**src/rtl/pmem_arbiter_pkg.sv**
```systemverilog
`default_nettype none
// ============================================================================
//  Module      : pmem_arb_types (package)
//  Description : Shared types and widths for the physical-memory arbiter.
//                arb_state_t  - controller FSM encoding
//                requester_t  - which L1 cache owns the memory port
//                txn_t        - latched transaction (op, address, write line)
//  Revision    : 1.0 - initial release
// ============================================================================
package pmem_arb_types;

  localparam int ARB_ADDR_WIDTH = 32;   // byte address width of pmem_address
  localparam int ARB_LINE_WIDTH = 256;  // cache-line width of the pmem data bus

  typedef enum logic [1:0] {
    IDLE    = 2'd0,
    SERVE_I = 2'd1,
    SERVE_D = 2'd2
  } arb_state_t;

  typedef enum logic {
    REQ_I = 1'b0,
    REQ_D = 1'b1
  } requester_t;

  typedef struct packed {
    logic                      wr;
    logic [ARB_ADDR_WIDTH-1:0] addr;
    logic [ARB_LINE_WIDTH-1:0] wdata;
  } txn_t;

endpackage : pmem_arb_types
`default_nettype wire

```
**src/rtl/pmem_arbiter_if.sv**
```systemverilog
`default_nettype none
// ============================================================================
//  Module      : pmem_arbiter_if
//  Description : Line-transaction bus between a cache and physical memory.
//  Signals     : read, write      request strobes (held until resp)
//                address, wdata   line address and writeback line
//                rdata, resp      returned line and 1-cycle completion
//  Modports    : master   - side that issues requests (cache / arbiter->pmem)
//                slave    - side that answers requests
//                rd_slave - answering side of a read-only requester (I-cache)
//  Revision    : 1.0 - initial release
// ============================================================================
interface pmem_arbiter_if
  import pmem_arb_types::*;
#(
  parameter int ADDR_WIDTH = ARB_ADDR_WIDTH,
  parameter int LINE_WIDTH = ARB_LINE_WIDTH
);

  logic                  read;
  logic                  write;
  logic [ADDR_WIDTH-1:0] address;
  logic [LINE_WIDTH-1:0] wdata;
  logic [LINE_WIDTH-1:0] rdata;
  logic                  resp;

  modport master (
    output read, write, address, wdata,
    input  rdata, resp
  );

  modport slave (
    input  read, write, address, wdata,
    output rdata, resp
  );

  modport rd_slave (
    input  read, address,
    output rdata, resp
  );

endinterface : pmem_arbiter_if
`default_nettype wire

```
**src/rtl/pmem_arbiter_ctrl.sv**
```systemverilog
`default_nettype none
// ============================================================================
//  Module      : pmem_arbiter_ctrl
//  Description : Arbitration FSM. Picks one requester per transaction with
//                round-robin priority on contention, holds the grant until
//                physical memory responds, then returns to IDLE for at least
//                one cycle.
//  Ports       : clk, rst_n   clock, synchronous active-low reset
//                i_req        I-cache request (read)
//                d_req        D-cache request (read or write)
//                pmem_resp    physical memory completion
//                grant        requester selected (IDLE) / being served
//                latch_en     capture the granted request this edge
//                serving      a transaction is in flight
//  Revision    : 1.0 - initial release
// ============================================================================
module pmem_arbiter_ctrl
  import pmem_arb_types::*;
(
  input  wire         clk,
  input  wire         rst_n,
  input  wire         i_req,
  input  wire         d_req,
  input  wire         pmem_resp,
  output requester_t  grant,
  output logic        latch_en,
  output logic        serving
);

  arb_state_t state;
  arb_state_t next_state;
  requester_t last_grant;

  always_ff @(posedge clk) begin
    if (!rst_n) begin
      state      <= IDLE;
      last_grant <= REQ_D;   // I-cache wins the first contention after reset
    end else begin
      state <= next_state;
      if (serving && pmem_resp) begin
        last_grant <= grant;
      end
    end
  end

  always_comb begin
    next_state = state;
    grant      = REQ_I;
    latch_en   = 1'b0;
    serving    = 1'b0;

    unique case (state)
      IDLE: begin
        // On contention the requester that was not served last goes first.
        if (i_req && d_req) begin
          grant = (last_grant == REQ_D) ? REQ_I : REQ_D;
        end else if (d_req) begin
          grant = REQ_D;
        end else begin
          grant = REQ_I;
        end
        if (i_req || d_req) begin
          latch_en   = 1'b1;
          next_state = (grant == REQ_I) ? SERVE_I : SERVE_D;
        end
      end
      SERVE_I: begin
        grant   = REQ_I;
        serving = 1'b1;
        if (pmem_resp) begin
          next_state = IDLE;
        end
      end
      SERVE_D: begin
        grant   = REQ_D;
        serving = 1'b1;
        if (pmem_resp) begin
          next_state = IDLE;
        end
      end
      default: begin
        next_state = IDLE;
      end
    endcase
  end

endmodule : pmem_arbiter_ctrl
`default_nettype wire

```
**src/rtl/pmem_arbiter.sv**
```systemverilog
`default_nettype none
// ============================================================================
//  Module      : pmem_arbiter
//  Description : Shares the single physical-memory port between the I-cache
//                and the D-cache, one cache-line transaction at a time.
//                The granted request is captured into a transaction register
//                and the memory port is driven only from that register, so
//                requester changes during a transaction have no effect.
//  Ports       : clk, rst_n   clock, synchronous active-low reset
//                i_pmem       I-cache port (read-only requester)
//                d_pmem       D-cache port (read / writeback requester)
//                pmem         physical memory port
//  Parameters  : CHECK_ILLEGAL  enable the read+write-together D-cache check
//  Revision    : 1.0 - initial release
// ============================================================================
module pmem_arbiter
  import pmem_arb_types::*;
#(
  parameter bit CHECK_ILLEGAL = 1'b1
)(
  input  wire              clk,
  input  wire              rst_n,
  pmem_arbiter_if.rd_slave i_pmem,
  pmem_arbiter_if.slave    d_pmem,
  pmem_arbiter_if.master   pmem
);

  requester_t grant;
  logic       latch_en;
  logic       serving;
  logic       d_req;
  logic       illegal_dual_op;
  txn_t       txn;

  assign d_req           = d_pmem.read | d_pmem.write;
  assign illegal_dual_op = d_pmem.read & d_pmem.write;

  pmem_arbiter_ctrl u_ctrl (
    .clk       (clk),
    .rst_n     (rst_n),
    .i_req     (i_pmem.read),
    .d_req     (d_req),
    .pmem_resp (pmem.resp),
    .grant     (grant),
    .latch_en  (latch_en),
    .serving   (serving)
  );

  // A D-cache asserting both strobes is treated as a writeback.
  always_ff @(posedge clk) begin
    if (!rst_n) begin
      txn <= '0;
    end else if (latch_en) begin
      if (grant == REQ_I) begin
        txn.wr    <= 1'b0;
        txn.addr  <= i_pmem.address;
        txn.wdata <= '0;
      end else begin
        txn.wr    <= d_pmem.write;
        txn.addr  <= d_pmem.address;
        txn.wdata <= d_pmem.wdata;
      end
    end
  end

  assign pmem.read    = serving & ~txn.wr;
  assign pmem.write   = serving &  txn.wr;
  assign pmem.address = txn.addr;
  assign pmem.wdata   = txn.wdata;

  // Completion is forwarded in the same cycle only to the served cache;
  // a response arriving while idle reaches nobody.
  assign i_pmem.resp  = serving & (grant == REQ_I) & pmem.resp;
  assign d_pmem.resp  = serving & (grant == REQ_D) & pmem.resp;
  assign i_pmem.rdata = pmem.rdata;
  assign d_pmem.rdata = pmem.rdata;

  generate
    if (CHECK_ILLEGAL) begin : g_illegal_chk
      a_no_dual_op : assert property (@(posedge clk) disable iff (!rst_n)
                                      !illegal_dual_op);
    end
  endgenerate

endmodule : pmem_arbiter
`default_nettype wire

```
**src/flat_wrapper.sv**
```systemverilog
// flat-port wrapper written by rule: the top's interface ports become plain ports
module pmem_arbiter_flat import pmem_arb_types::*;
#(
  parameter bit CHECK_ILLEGAL = 1'b1
)
  (clk, rst_n, i_pmem_read, i_pmem_address, i_pmem_rdata, i_pmem_resp, d_pmem_read, d_pmem_write, d_pmem_address, d_pmem_wdata, d_pmem_rdata, d_pmem_resp, pmem_read, pmem_write, pmem_address, pmem_wdata, pmem_rdata, pmem_resp);
  pmem_arbiter_if i_pmem_i ();
  pmem_arbiter_if d_pmem_i ();
  pmem_arbiter_if pmem_i ();
  input  wire clk;
  input  wire rst_n;
  input wire logic [$bits(i_pmem_i.read)-1:0] i_pmem_read;
  input wire logic [$bits(i_pmem_i.address)-1:0] i_pmem_address;
  output wire logic [$bits(i_pmem_i.rdata)-1:0] i_pmem_rdata;
  output wire logic [$bits(i_pmem_i.resp)-1:0] i_pmem_resp;
  input wire logic [$bits(d_pmem_i.read)-1:0] d_pmem_read;
  input wire logic [$bits(d_pmem_i.write)-1:0] d_pmem_write;
  input wire logic [$bits(d_pmem_i.address)-1:0] d_pmem_address;
  input wire logic [$bits(d_pmem_i.wdata)-1:0] d_pmem_wdata;
  output wire logic [$bits(d_pmem_i.rdata)-1:0] d_pmem_rdata;
  output wire logic [$bits(d_pmem_i.resp)-1:0] d_pmem_resp;
  output wire logic [$bits(pmem_i.read)-1:0] pmem_read;
  output wire logic [$bits(pmem_i.write)-1:0] pmem_write;
  output wire logic [$bits(pmem_i.address)-1:0] pmem_address;
  output wire logic [$bits(pmem_i.wdata)-1:0] pmem_wdata;
  input wire logic [$bits(pmem_i.rdata)-1:0] pmem_rdata;
  input wire logic [$bits(pmem_i.resp)-1:0] pmem_resp;
  assign i_pmem_i.read = i_pmem_read;
  assign i_pmem_i.address = i_pmem_address;
  assign i_pmem_rdata = i_pmem_i.rdata;
  assign i_pmem_resp = i_pmem_i.resp;
  assign d_pmem_i.read = d_pmem_read;
  assign d_pmem_i.write = d_pmem_write;
  assign d_pmem_i.address = d_pmem_address;
  assign d_pmem_i.wdata = d_pmem_wdata;
  assign d_pmem_rdata = d_pmem_i.rdata;
  assign d_pmem_resp = d_pmem_i.resp;
  assign pmem_read = pmem_i.read;
  assign pmem_write = pmem_i.write;
  assign pmem_address = pmem_i.address;
  assign pmem_wdata = pmem_i.wdata;
  assign pmem_i.rdata = pmem_rdata;
  assign pmem_i.resp = pmem_resp;
  pmem_arbiter #(.CHECK_ILLEGAL(CHECK_ILLEGAL)) u_core (.clk(clk), .rst_n(rst_n), .i_pmem(i_pmem_i), .d_pmem(d_pmem_i), .pmem(pmem_i));
endmodule
```
**config.mk**
```make
export PLATFORM = asap7
export DESIGN_NAME = pmem_arbiter_flat
export DESIGN_NICKNAME = d
export VERILOG_FILES = /design/src/rtl/pmem_arbiter_pkg.sv /design/src/rtl/pmem_arbiter_if.sv /design/src/rtl/pmem_arbiter_ctrl.sv /design/src/rtl/pmem_arbiter.sv /design/src/flat_wrapper.sv
export SDC_FILE = /design/constraint.sdc
export NUM_CORES = 1
export LEC_CHECK = 0
export BUFFER_PORTS_ARGS = -buffer_cell BUFx2_ASAP7_75t_R
export CORE_AREA = 2.5 2.5 44.2 44.4
export CORNER = WC
export DETAILED_ROUTE_END_ITERATION = 6
export DIE_AREA = 0 0 46.7 46.9
export SKIP_LAST_GASP = 1
export SYNTH_ARGS = -nofsm -noshare
export SYNTH_HDL_FRONTEND = slang
export SYNTH_SLANG_ARGS = --single-unit
```
**constraint.sdc**
```tcl
# times in ps, capacitances in fF
create_clock -name clk -period 340 [get_ports clk]
set_input_delay 34 -clock clk [delete_from_list [all_inputs] [get_ports clk]]
set_output_delay 34 -clock clk [all_outputs]
set_load 10 [all_outputs]
```
==> flow_summary.yaml, run 1 <==
cells_and_area:
  syn2layout_area_growth_pct: 38.4
  drive_gt1_share_pct: 69.4
  num_antenna_cells: 0
  nNetsFinal: 3337
  fin_util_pct: 19.2
cts:
  cts_buffers: 20
  clk_path_buf_depth: 3
  cts-htree-levels: 1
  clkSinkCount: 292
  clock_latency_ps: 138
  cts.reportedPaths.clkPinSlew_ps: 26
  cts_tree: "built"
  clock-root-buffer: "BUFx8"
sta:
  slew_headroom_pct: 64.0
  fin_ws_ps: -89.1
  rsz0062_at_grt: "yes"
  clock.fmax_ghz: 2.33
  hold_viol_final: 0
  worst_pin_slew_ps: 115
  setup_tns_ps: -17243
  slew_violations: 0
  fin_crit_sh_pct: 126
  setup_viol: 294
  fin_worst_skew_ps: 14.6
  finalCriticalPeriod_ps: 429
critical_path:
  arrival_ps: 552
  crit_required_ps: 463
  cp_common_cell: "BUFx12f"
  cp_max_fo: 6
  start_kind: "flip-flop"
  max_stage_delay_ps: 84
  slowest_stage: "DFFHQNx1"
  crit_family: "buffers and inverters"
  path_buf_inv: 6
  path_cells: "BUFx3, AND2x4, OAI21x1, BUFx3, BUFx12f, BUFx12f, BUFx6f, BUFx12f, AO32x1, AND2x2"
  critical_path_class: "flip-flop to flip-flop"
  end_kind: "flip-flop"
yosys:
  ys_ff_latch: 292
  synth_cell_type_count: 21
  yosys-top-cells-area: "DFFHQNx1 (35%), BUFx2 (28%), AO32x1 (12%)"
  synthArstFlopShare_pct: 0
  netlist.area_leader.share_pct: 35.4
  synth-main-ff-cell: "DFFHQNx1"
  yosys_warnings: 1
  syn_nets: 2758
  yosys.area.top_type: "DFFHQNx1"
  ys_seq_area_share_pct: 35.4
  synth_area_sq_um: 241
  synth_cells: 2176
  avgSynthCellArea_sq_um: 0.111
floorplanning:
  core_sq_um: 1730
  rows: 154
  pin_count: 1386
  dieHeight_um: 46.9
  dieArea_sq_um: 2190
  start_util_pct: 13.9
  die_x_um: 46.7
routing:
  route.detailed.drc: 0
  drt_iter0_drc: 508
  viasPerCell: 6.78
  dr.pass1.iters: 4
  drtAntennaViolNets: 0
  vias: 21400
  wire_per_inst_um: 4.57
  wl_um: 14400
place:
  dp_hpwl_um: 11600
  place_ws_ps: -27.5
  port-buffer-count: 617
  gp_congestion: 0.573
grt:
  grt-busiest-layer: "M2"
  grt_usage_pct: 7.08
  grt_overflow: 0
  use_m4_pct: 8.45
  grt_pass1_wl_um: 16900
  grt_use_m3_pct: 10.2
  grt_max_degree: 52
  grt_pass1_vias: 17500
  use_m2_pct: 11.3
run:
  max_cap_violations: 0
pwr:
  ir_drop_mv: 3.82
  pwr_density_cell_nw_per_um2: 8200
  power_leakage_nw: 5220
status:
  status: "finished, violations left"
  violations: "setup timing"
worst_hold_path:
  min_path_type: "primary input to flip-flop"
-- through the flow --
| step | instance area [sq um] | instances | hold slack (ps) | total power, mW |
|---|---|---|---|---|
| floorplan | 241 | 2176 | 48.7 | 1.92 |
| global placement | 232 | 2306 | 68.3 | 1.66 |
| detailed placement | 232 | 2306 | 68.3 | 1.66 |
| CTS | 286 | 2866 | -48.6 | 2.51 |
| global route | 333 | 3155 | -0.318 | 2.81 |
| finish | 333 | 3155 | 9.37 | 2.73 |
-- cell usage after synthesis, types with 3 or more instances --
library cell and count:
AND2x2 200, BUFx6f 5, BUFx2 931, OA211x2 32
BUFx12f 23, AND2x4 61, NAND2x1 35, AO32x1 257
DFFHQNx1 292, INVx1 293, OA21x2 32, AND3x1 3
-- routing by layer --
layer	vias up	share of wire, %	wire length (um)
M5	420	11	1640
M7	-	0.014	2
M2	10600	28	4090
M6	26	3.9	559
M1	7326	-	-
M4	964	23	3250
M3	2039	34	4880
-- worst paths after layout --
path / cells past startpoint / startpoint / end / slack [ps]
max: 10 / u_core.u_ctrl.state[0] / u_core.pmem.wdata[172] / -89
min: 5 / d_pmem_wdata[183] / u_core.pmem.wdata[183] / 9
max reg2reg: 10 / u_core.u_ctrl.state[0] / u_core.pmem.wdata[172] / -89
min reg2reg: 3 / u_core.pmem.wdata[48] / u_core.pmem.wdata[48] / 121
-- flip-flops by register name, summed over array words and instances, names as in the netlist --
| register | count |
|---|---|
| u_core.pmem.wdata | 256 |
| u_core.u_ctrl.last_grant | 1 |
| u_core.pmem.address | 32 |
| u_core.u_ctrl.state | 2 |
| u_core.txn | 1 |
-- timing repair --
item | CTS | global route
setup buffers | 21 | 66
pin swaps | 1 | 184
gates resized for setup | 140 | 974
endpoints found under the hold margin | 292 | 112
cloned | 24 | 21
hold buffers | 479 | 213
setup endpoints to repair | 576 | 581
-- cells by family (layout without fill, tap and decap cells) --
family	count (synthesis)	after routing	share of synthesized area, %
simple gates	305	305	12.6
compound gates	326	326	15.6
buf+inv	1252	1845	36.3
xor+xnor	1	1	0.0666
flops	292	292	35.4
-- placed cells by master, fill, tap and decap left out --
cell type	count
BUFx16f	20
XOR2x2	1
OR3x1	2
DFFHQNx1	292
AND2x2	197
CKINVDCx5p33	1
CKINVDCx8	1
AO21x1	1
AND4x1	1
NOR2x1	2
INVx6	1
BUFx8	4
BUFx6f	202
INVx1	254
AND3x4	1
AND3x2	1
BUFx4	3
OA21x2	32
OAI21x1	2
OR2x2	1
BUFx12f	80
AOI21x1	1
BUFx2	1063
AND3x1	1
BUFx3	89
AO32x1	257
NAND2x2	2
OA211x2	32
BUFx5	11
AND2x4	63
BUFx4f	66
BUFx10	7
INVx5	2
AO211x2	1
NAND2x1	33
INVx3	2
INVx2	39
AND2x6	1
-- area by class of cell --
class                      count  area (sq um)
clock buffer                  29          7.58
sequential                   292          85.1
timing repair buffer        1516           146
tap                          386          11.3
inverter                     293          13.4
multi-input combinational    632          68.5
clock inverter                 7          1.11
fill                        6647          1400
-- worst register-to-register path, stage by stage, from the launching register on --
cell and delay (ps):
DFFHQNx1 84, BUFx3 33, AND2x4 30, OAI21x1 26, BUFx3 38, BUFx12f 29, BUFx12f 31, BUFx6f 45
BUFx12f 25, AO32x1 43, AND2x2 30
-- power breakdown --
| part | switching, mW | internal (mW) |
|---|---|---|
| Sequential | 0.0216 | 0.889 |
| Combinational | 0.560 | 0.558 |
| Clock | 0.322 | 0.375 |
(Power assumes the default switching activity.)
==> run 2, diff against run 1 <==
CORE_AREA = 1 1 46.6 46.8   (was 2.5 2.5 44.2 44.4)
DIE_AREA = 0 0 47.6 47.8   (was 0 0 46.7 46.9)
SETUP_SLACK_MARGIN = 20.0   (was default)
==> flow_summary.yaml, run 2 (synthesis gave the netlist of run 1 again) <==
status:
  status: "finished, violations left"
  violations: "setup timing"
place:
  gp_congestion: 0.573
  dp_hpwl_um: 11700
  place_ws_ps: -80.3
  port-buffer-count: 617
critical_path:
  crit_required_ps: 435
  crit_family: "buffers and inverters"
  cp_max_fo: 6
  end_kind: "flip-flop"
  start_kind: "flip-flop"
  critical_path_class: "flip-flop to flip-flop"
  path_cells: "BUFx2, AND2x4, OAI21x1, BUFx6f, BUFx2, BUFx6f, BUFx4, NAND2x1, OA211x2"
  max_stage_delay_ps: 81
  path_buf_inv: 5
  slowest_stage: "DFFHQNx1"
  arrival_ps: 501
cts:
  clock_latency_ps: 116
  cts_buffers: 22
  clkSinkCount: 292
  cts-htree-levels: 1
  cts_tree: "built"
  clk_path_buf_depth: 3
  cts.reportedPaths.clkPinSlew_ps: 22
  clock-root-buffer: "BUFx16f"
sta:
  hold_ws_ps: 3.38
  fin_crit_sh_pct: 119
  fin_worst_skew_ps: 11.8
  hold_viol_final: 0
  setup_tns_ps: -12995
  finalCriticalPeriod_ps: 406
  setup_viol: 291
  slew_violations: 0
  worst_pin_slew_ps: 143
  slew_headroom_pct: 55.4
  rsz0062_at_grt: "yes"
  clock.fmax_ghz: 2.46
  fin_ws_ps: -66.1
cells_and_area:
  multi_input_area_sq_um: 68.4
  drive_gt1_share_pct: 64.4
  layout_common_cells: "BUFx2 (1,145), INVx1 (292), DFFHQNx1 (292)"
  largest-register: "u_core.pmem.wdata"
  num_antenna_cells: 0
  n_fill_cell: 7869
  largest_reg_flops: 256
  nNetsFinal: 3057
  syn2layout_area_growth_pct: 20.8
  ff_latch_area_sq_um: 85.1
  mostFrequentLayoutCell: "BUFx2"
  fin_util_pct: 14.0
floorplanning:
  dieHeight_um: 47.8
  pin_count: 1386
  dieArea_sq_um: 2280
  core_sq_um: 2080
  rows: 169
  start_util_pct: 11.6
  die_x_um: 47.6
pwr:
  p_int_mw: 1.86
  pwr-share-seq_pct: 33.1
  p_total_mw: 2.75
  comb_power_share_pct: 30.9
  swShare_pct: 32.2
  pwr_density_cell_nw_per_um2: 9460
  power_leakage_nw: 3960
  ir_drop_mv: 3.78
  switching_power_uw: 887
  clockPowerShare_pct: 36.0
grt:
  grt_pass1_vias: 17600
  grt_max_degree: 44
  grt_pass1_wl_um: 16900
  grt_overflow: 0
  grt_usage_pct: 6.89
routing:
  vias: 19100
  wire_per_inst_um: 4.73
  route.detailed.drc: 0
  drt_iter0_drc: 419
  drtAntennaViolNets: 0
  dr.pass1.iters: 5
  m2_length_um: 3570
  viasPerCell: 6.56
  routed.top_layer: "M7"
  wl_m4_um: 3280
  dr_wl_m3_um: 4120
  wl_um: 13800
run:
  max_cap_violations: 0
worst_hold_path:
  min_path_type: "primary input to flip-flop"
==> run 2: layer usage <==
layer	vias up	GRT usage, %
M7	-	0
M6	32	3.74
M5	448	5.48
M4	883	8.41
M3	1655	9.08
M2	9330	10.3
M1	6768	-
==> run 2: repair_timing <==
| action | 4_1_cts | 5_1_grt |
|---|---|---|
| pin swaps | 9 | 28 |
| gates resized for setup | 67 | 18 |
| setup buffers | 12 | 4 |
| endpoints found under the setup margin | 550 | 563 |
| hold endpoints to repair | 291 | 27 |
| cloned | 10 | 2 |
| hold buffers | 481 | 27 |
==> run 2: path summary, 6_finish.rpt <==
kind / from / endpoint / slack, ps / cells after the start
worst min-delay path: rst_n / u_core.pmem.wdata[201] / 3 / 2
worst min register to register: u_core.pmem.wdata[110] / u_core.pmem.wdata[110] / 120 / 3
worst max-delay path: u_core.u_ctrl.state[0] / u_core.pmem.address[24] / -66 / 9
worst max register to register: u_core.u_ctrl.state[0] / u_core.pmem.address[24] / -66 / 9
==> run 2: stage by stage <==
step                      std cells  cell area, sq um
after floorplan                2176               241
after global placement         2341               233
after detailed placement       2341               233
after CTS                      2882               287
after global routing           2914               291
final                          2914               291
==> run 2: worst register-to-register path: stages, from the launching register on <==
cell and delay, ps:
DFFHQNx1 81, BUFx2 34, AND2x4 30, OAI21x1 21, BUFx6f 35, BUFx2 41, BUFx6f 30, BUFx4 52
NAND2x1 20, OA211x2 41
==> run 2: power by group through the flow <==
| stage | sequential, mW | clock [mW] | combinational [mW] |
|---|---|---|---|
| 3_3_place_gp | 0.936 | 0 | 0.716 |
| 3_5_place_dp | 0.936 | 0 | 0.717 |
| 5_1_grt | 0.912 | 1.03 | 0.892 |
| 2_1_floorplan | 0.935 | 0 | 0.981 |
| 6_report | 0.911 | 0.991 | 0.851 |
| 4_1_cts | 0.910 | 1.00 | 0.848 |
==> run 2: area by class of cell <==
type | count | share of cell area [%]
timing repair buffer | 1234 | 33.5
sequential | 292 | 29.3
multi-input combinational | 632 | 23.5
inverter | 293 | 4.41
tap | 423 | 4.24
clock buffer | 29 | 3.89
clock inverter | 11 | 1.18
==> run 3, diff against run 2 <==
CELL_PAD_IN_SITES_DETAIL_PLACEMENT = 1   (was default)
CELL_PAD_IN_SITES_GLOBAL_PLACEMENT = 1   (was default)
CORE_AREA = 1 1 46.3 46.5   (was 1 1 46.6 46.8)
DIE_AREA = 0 0 47.3 47.5   (was 0 0 47.6 47.8)
PLACE_DENSITY_LB_ADDON = 0.1   (was default)
==> flow_summary.yaml, run 3 (synthesis gave the netlist of run 1 again) <==
cells_and_area:
  largest-register: "u_core.pmem.wdata"
  mostFrequentLayoutCell: "BUFx2"
  multi_input_area_sq_um: 68.5
  syn2layout_area_growth_pct: 24.7
  layout_common_cells: "BUFx2 (1,188), DFFHQNx1 (292), INVx1 (270)"
  ff_latch_area_sq_um: 85.1
  layoutNonFillerInstCount: 3005
  nNetsFinal: 3151
  largest_reg_flops: 256
  n_fill_cell: 9193
  num_antenna_cells: 0
  drive_gt1_share_pct: 66.6
routing:
  route.detailed.drc: 0
  wl_um: 10300
  dr_wl_m3_um: 3690
  m2_length_um: 4240
  dr.pass1.iters: 4
  vias: 19100
  wire_per_inst_um: 3.44
  drtAntennaViolNets: 0
  viasPerCell: 6.35
  drt_iter0_drc: 337
  wl_m4_um: 1450
floorplanning:
  start_util_pct: 11.7
  die_x_um: 47.3
  dieHeight_um: 47.5
  core_sq_um: 2050
  pin_count: 1386
  rows: 168
  dieArea_sq_um: 2250
place:
  dp_hpwl_um: 7830
  gp_congestion: 0.550
  placedCellCount: 2335
  port-buffer-count: 617
  place_ws_ps: -42.3
sta:
  hold_viol_final: 0
  worst_pin_slew_ps: 122
  hold_ws_ps: 6.26
  fin_crit_sh_pct: 116
  slew_headroom_pct: 61.9
  fin_ws_ps: -54.0
  slew_violations: 0
  rsz0062_at_grt: "yes"
  setup_viol: 294
  fin_worst_skew_ps: 6.96
  clock.fmax_ghz: 2.54
  finalCriticalPeriod_ps: 394
status:
  violations: "setup timing"
  status: "finished, violations left"
critical_path:
  path_buf_inv: 4
  arrival_ps: 488
  cp_common_cell: "BUFx6f"
  crit_family: "buffers and inverters"
  start_kind: "flip-flop"
  critical_path_class: "flip-flop to flip-flop"
  max_stage_delay_ps: 80
  crit_required_ps: 434
  end_kind: "flip-flop"
  path_cells: "BUFx3, BUFx6f, BUFx6f, NAND2x2, AO211x2, BUFx6f, OA21x2, OA211x2"
  cp_max_fo: 6
  slowest_stage: "DFFHQNx1"
cts:
  cts_buffers: 23
  cts-htree-levels: 1
  clock_latency_ps: 114
  clock-root-buffer: "BUFx16f"
  cts.reportedPaths.clkPinSlew_ps: 21
  clkSinkCount: 292
  clk_path_buf_depth: 3
  cts_tree: "built"
pwr:
  switching_power_uw: 861
  p_int_mw: 1.89
  p_total_mw: 2.75
  comb_power_share_pct: 32.3
  clockPowerShare_pct: 34.6
  pwr_density_cell_nw_per_um2: 9160
  pwr-share-seq_pct: 33.1
  power_leakage_nw: 4250
  ir_drop_mv: 2.68
  swShare_pct: 31.3
run:
  max_cap_violations: 0
grt:
  grt_pass1_wl_um: 13600
  grt_max_degree: 39
  grt_usage_pct: 5.23
  grt_overflow: 0
  grt_pass1_vias: 18000
worst_hold_path:
  min_path_type: "primary input to flip-flop"
[run 3: changes by cell type in the layout (fill, tap and decap cells not counted), sizes merged]
cell     change
BUF        +101
CKINVDC      -9
INV          +1
[run 3: timing repair]
action / CTS / global route
pin swaps: 5 / 4
endpoints found under the setup margin: 583 / 565
gates cloned: 10 / 3
setup buffers: 29 / 4
hold endpoints to repair: 291 / 78
gates resized for setup: 258 / 30
hold buffers: 485 / 99
[run 3: worst paths after layout]
kind / depth (start not counted) / to / from / slack (ps)
worst max-delay path: 8 / u_core.pmem.address[10] / u_core.u_ctrl.state[1] / -54
worst max register to register: 8 / u_core.pmem.address[10] / u_core.u_ctrl.state[1] / -54
worst min register to register: 3 / u_core.pmem.wdata[226] / u_core.pmem.wdata[226] / 121
worst min-delay path: 2 / u_core.pmem.wdata[208] / rst_n / 6
[run 3: cell type report]
class | instances | area share (%)
inverters | 293 | 4.38
clock inverters | 3 | 0.0826
flip-flops and latches | 292 | 28.4
well taps | 421 | 4.09
multi-input cells | 632 | 22.8
clock buffers | 37 | 3.97
repair buffers | 1327 | 36.3
[run 3: power groups by stage]
| stage | sequential, mW | combinational (mW) | clock (mW) |
|---|---|---|---|
| 2_1_floorplan | 0.935 | 0.981 | 0 |
| 5_1_grt | 0.913 | 0.934 | 1.02 |
| 4_1_cts | 0.911 | 0.872 | 0.991 |
| 3_3_place_gp | 0.937 | 0.722 | 0 |
| 3_5_place_dp | 0.937 | 0.720 | 0 |
| 6_report | 0.911 | 0.888 | 0.951 |
[run 3: worst register-to-register path, delay by kind of cell, from the launching register on]
family,cells,stage delay [ps]
buffers and inverters,4,141
AOI/OAI and AO/OA,3,140
DFF,1,80
and+or+nand+nor,1,13
[run 3: through the flow]
step,utilization [%],area [sq um],TNS [ps]
after floorplan,-,241,-10032
after global placement,11.3,232,-6466
after detailed placement,11.3,232,-6002
after CTS,14.2,291,-8561
after global routing,14.6,300,-15365
final,14.6,300,-9779
[run 3: layer usage]
metal	up-vias	share of wire (%)	track usage, %
M5	391	6.5	1.90
M1	6955	-	-
M7	-	0.039	0
M4	765	14	3.64
M6	32	2.8	1.49
M2	9773	41	11.6
M3	1169	36	8.12
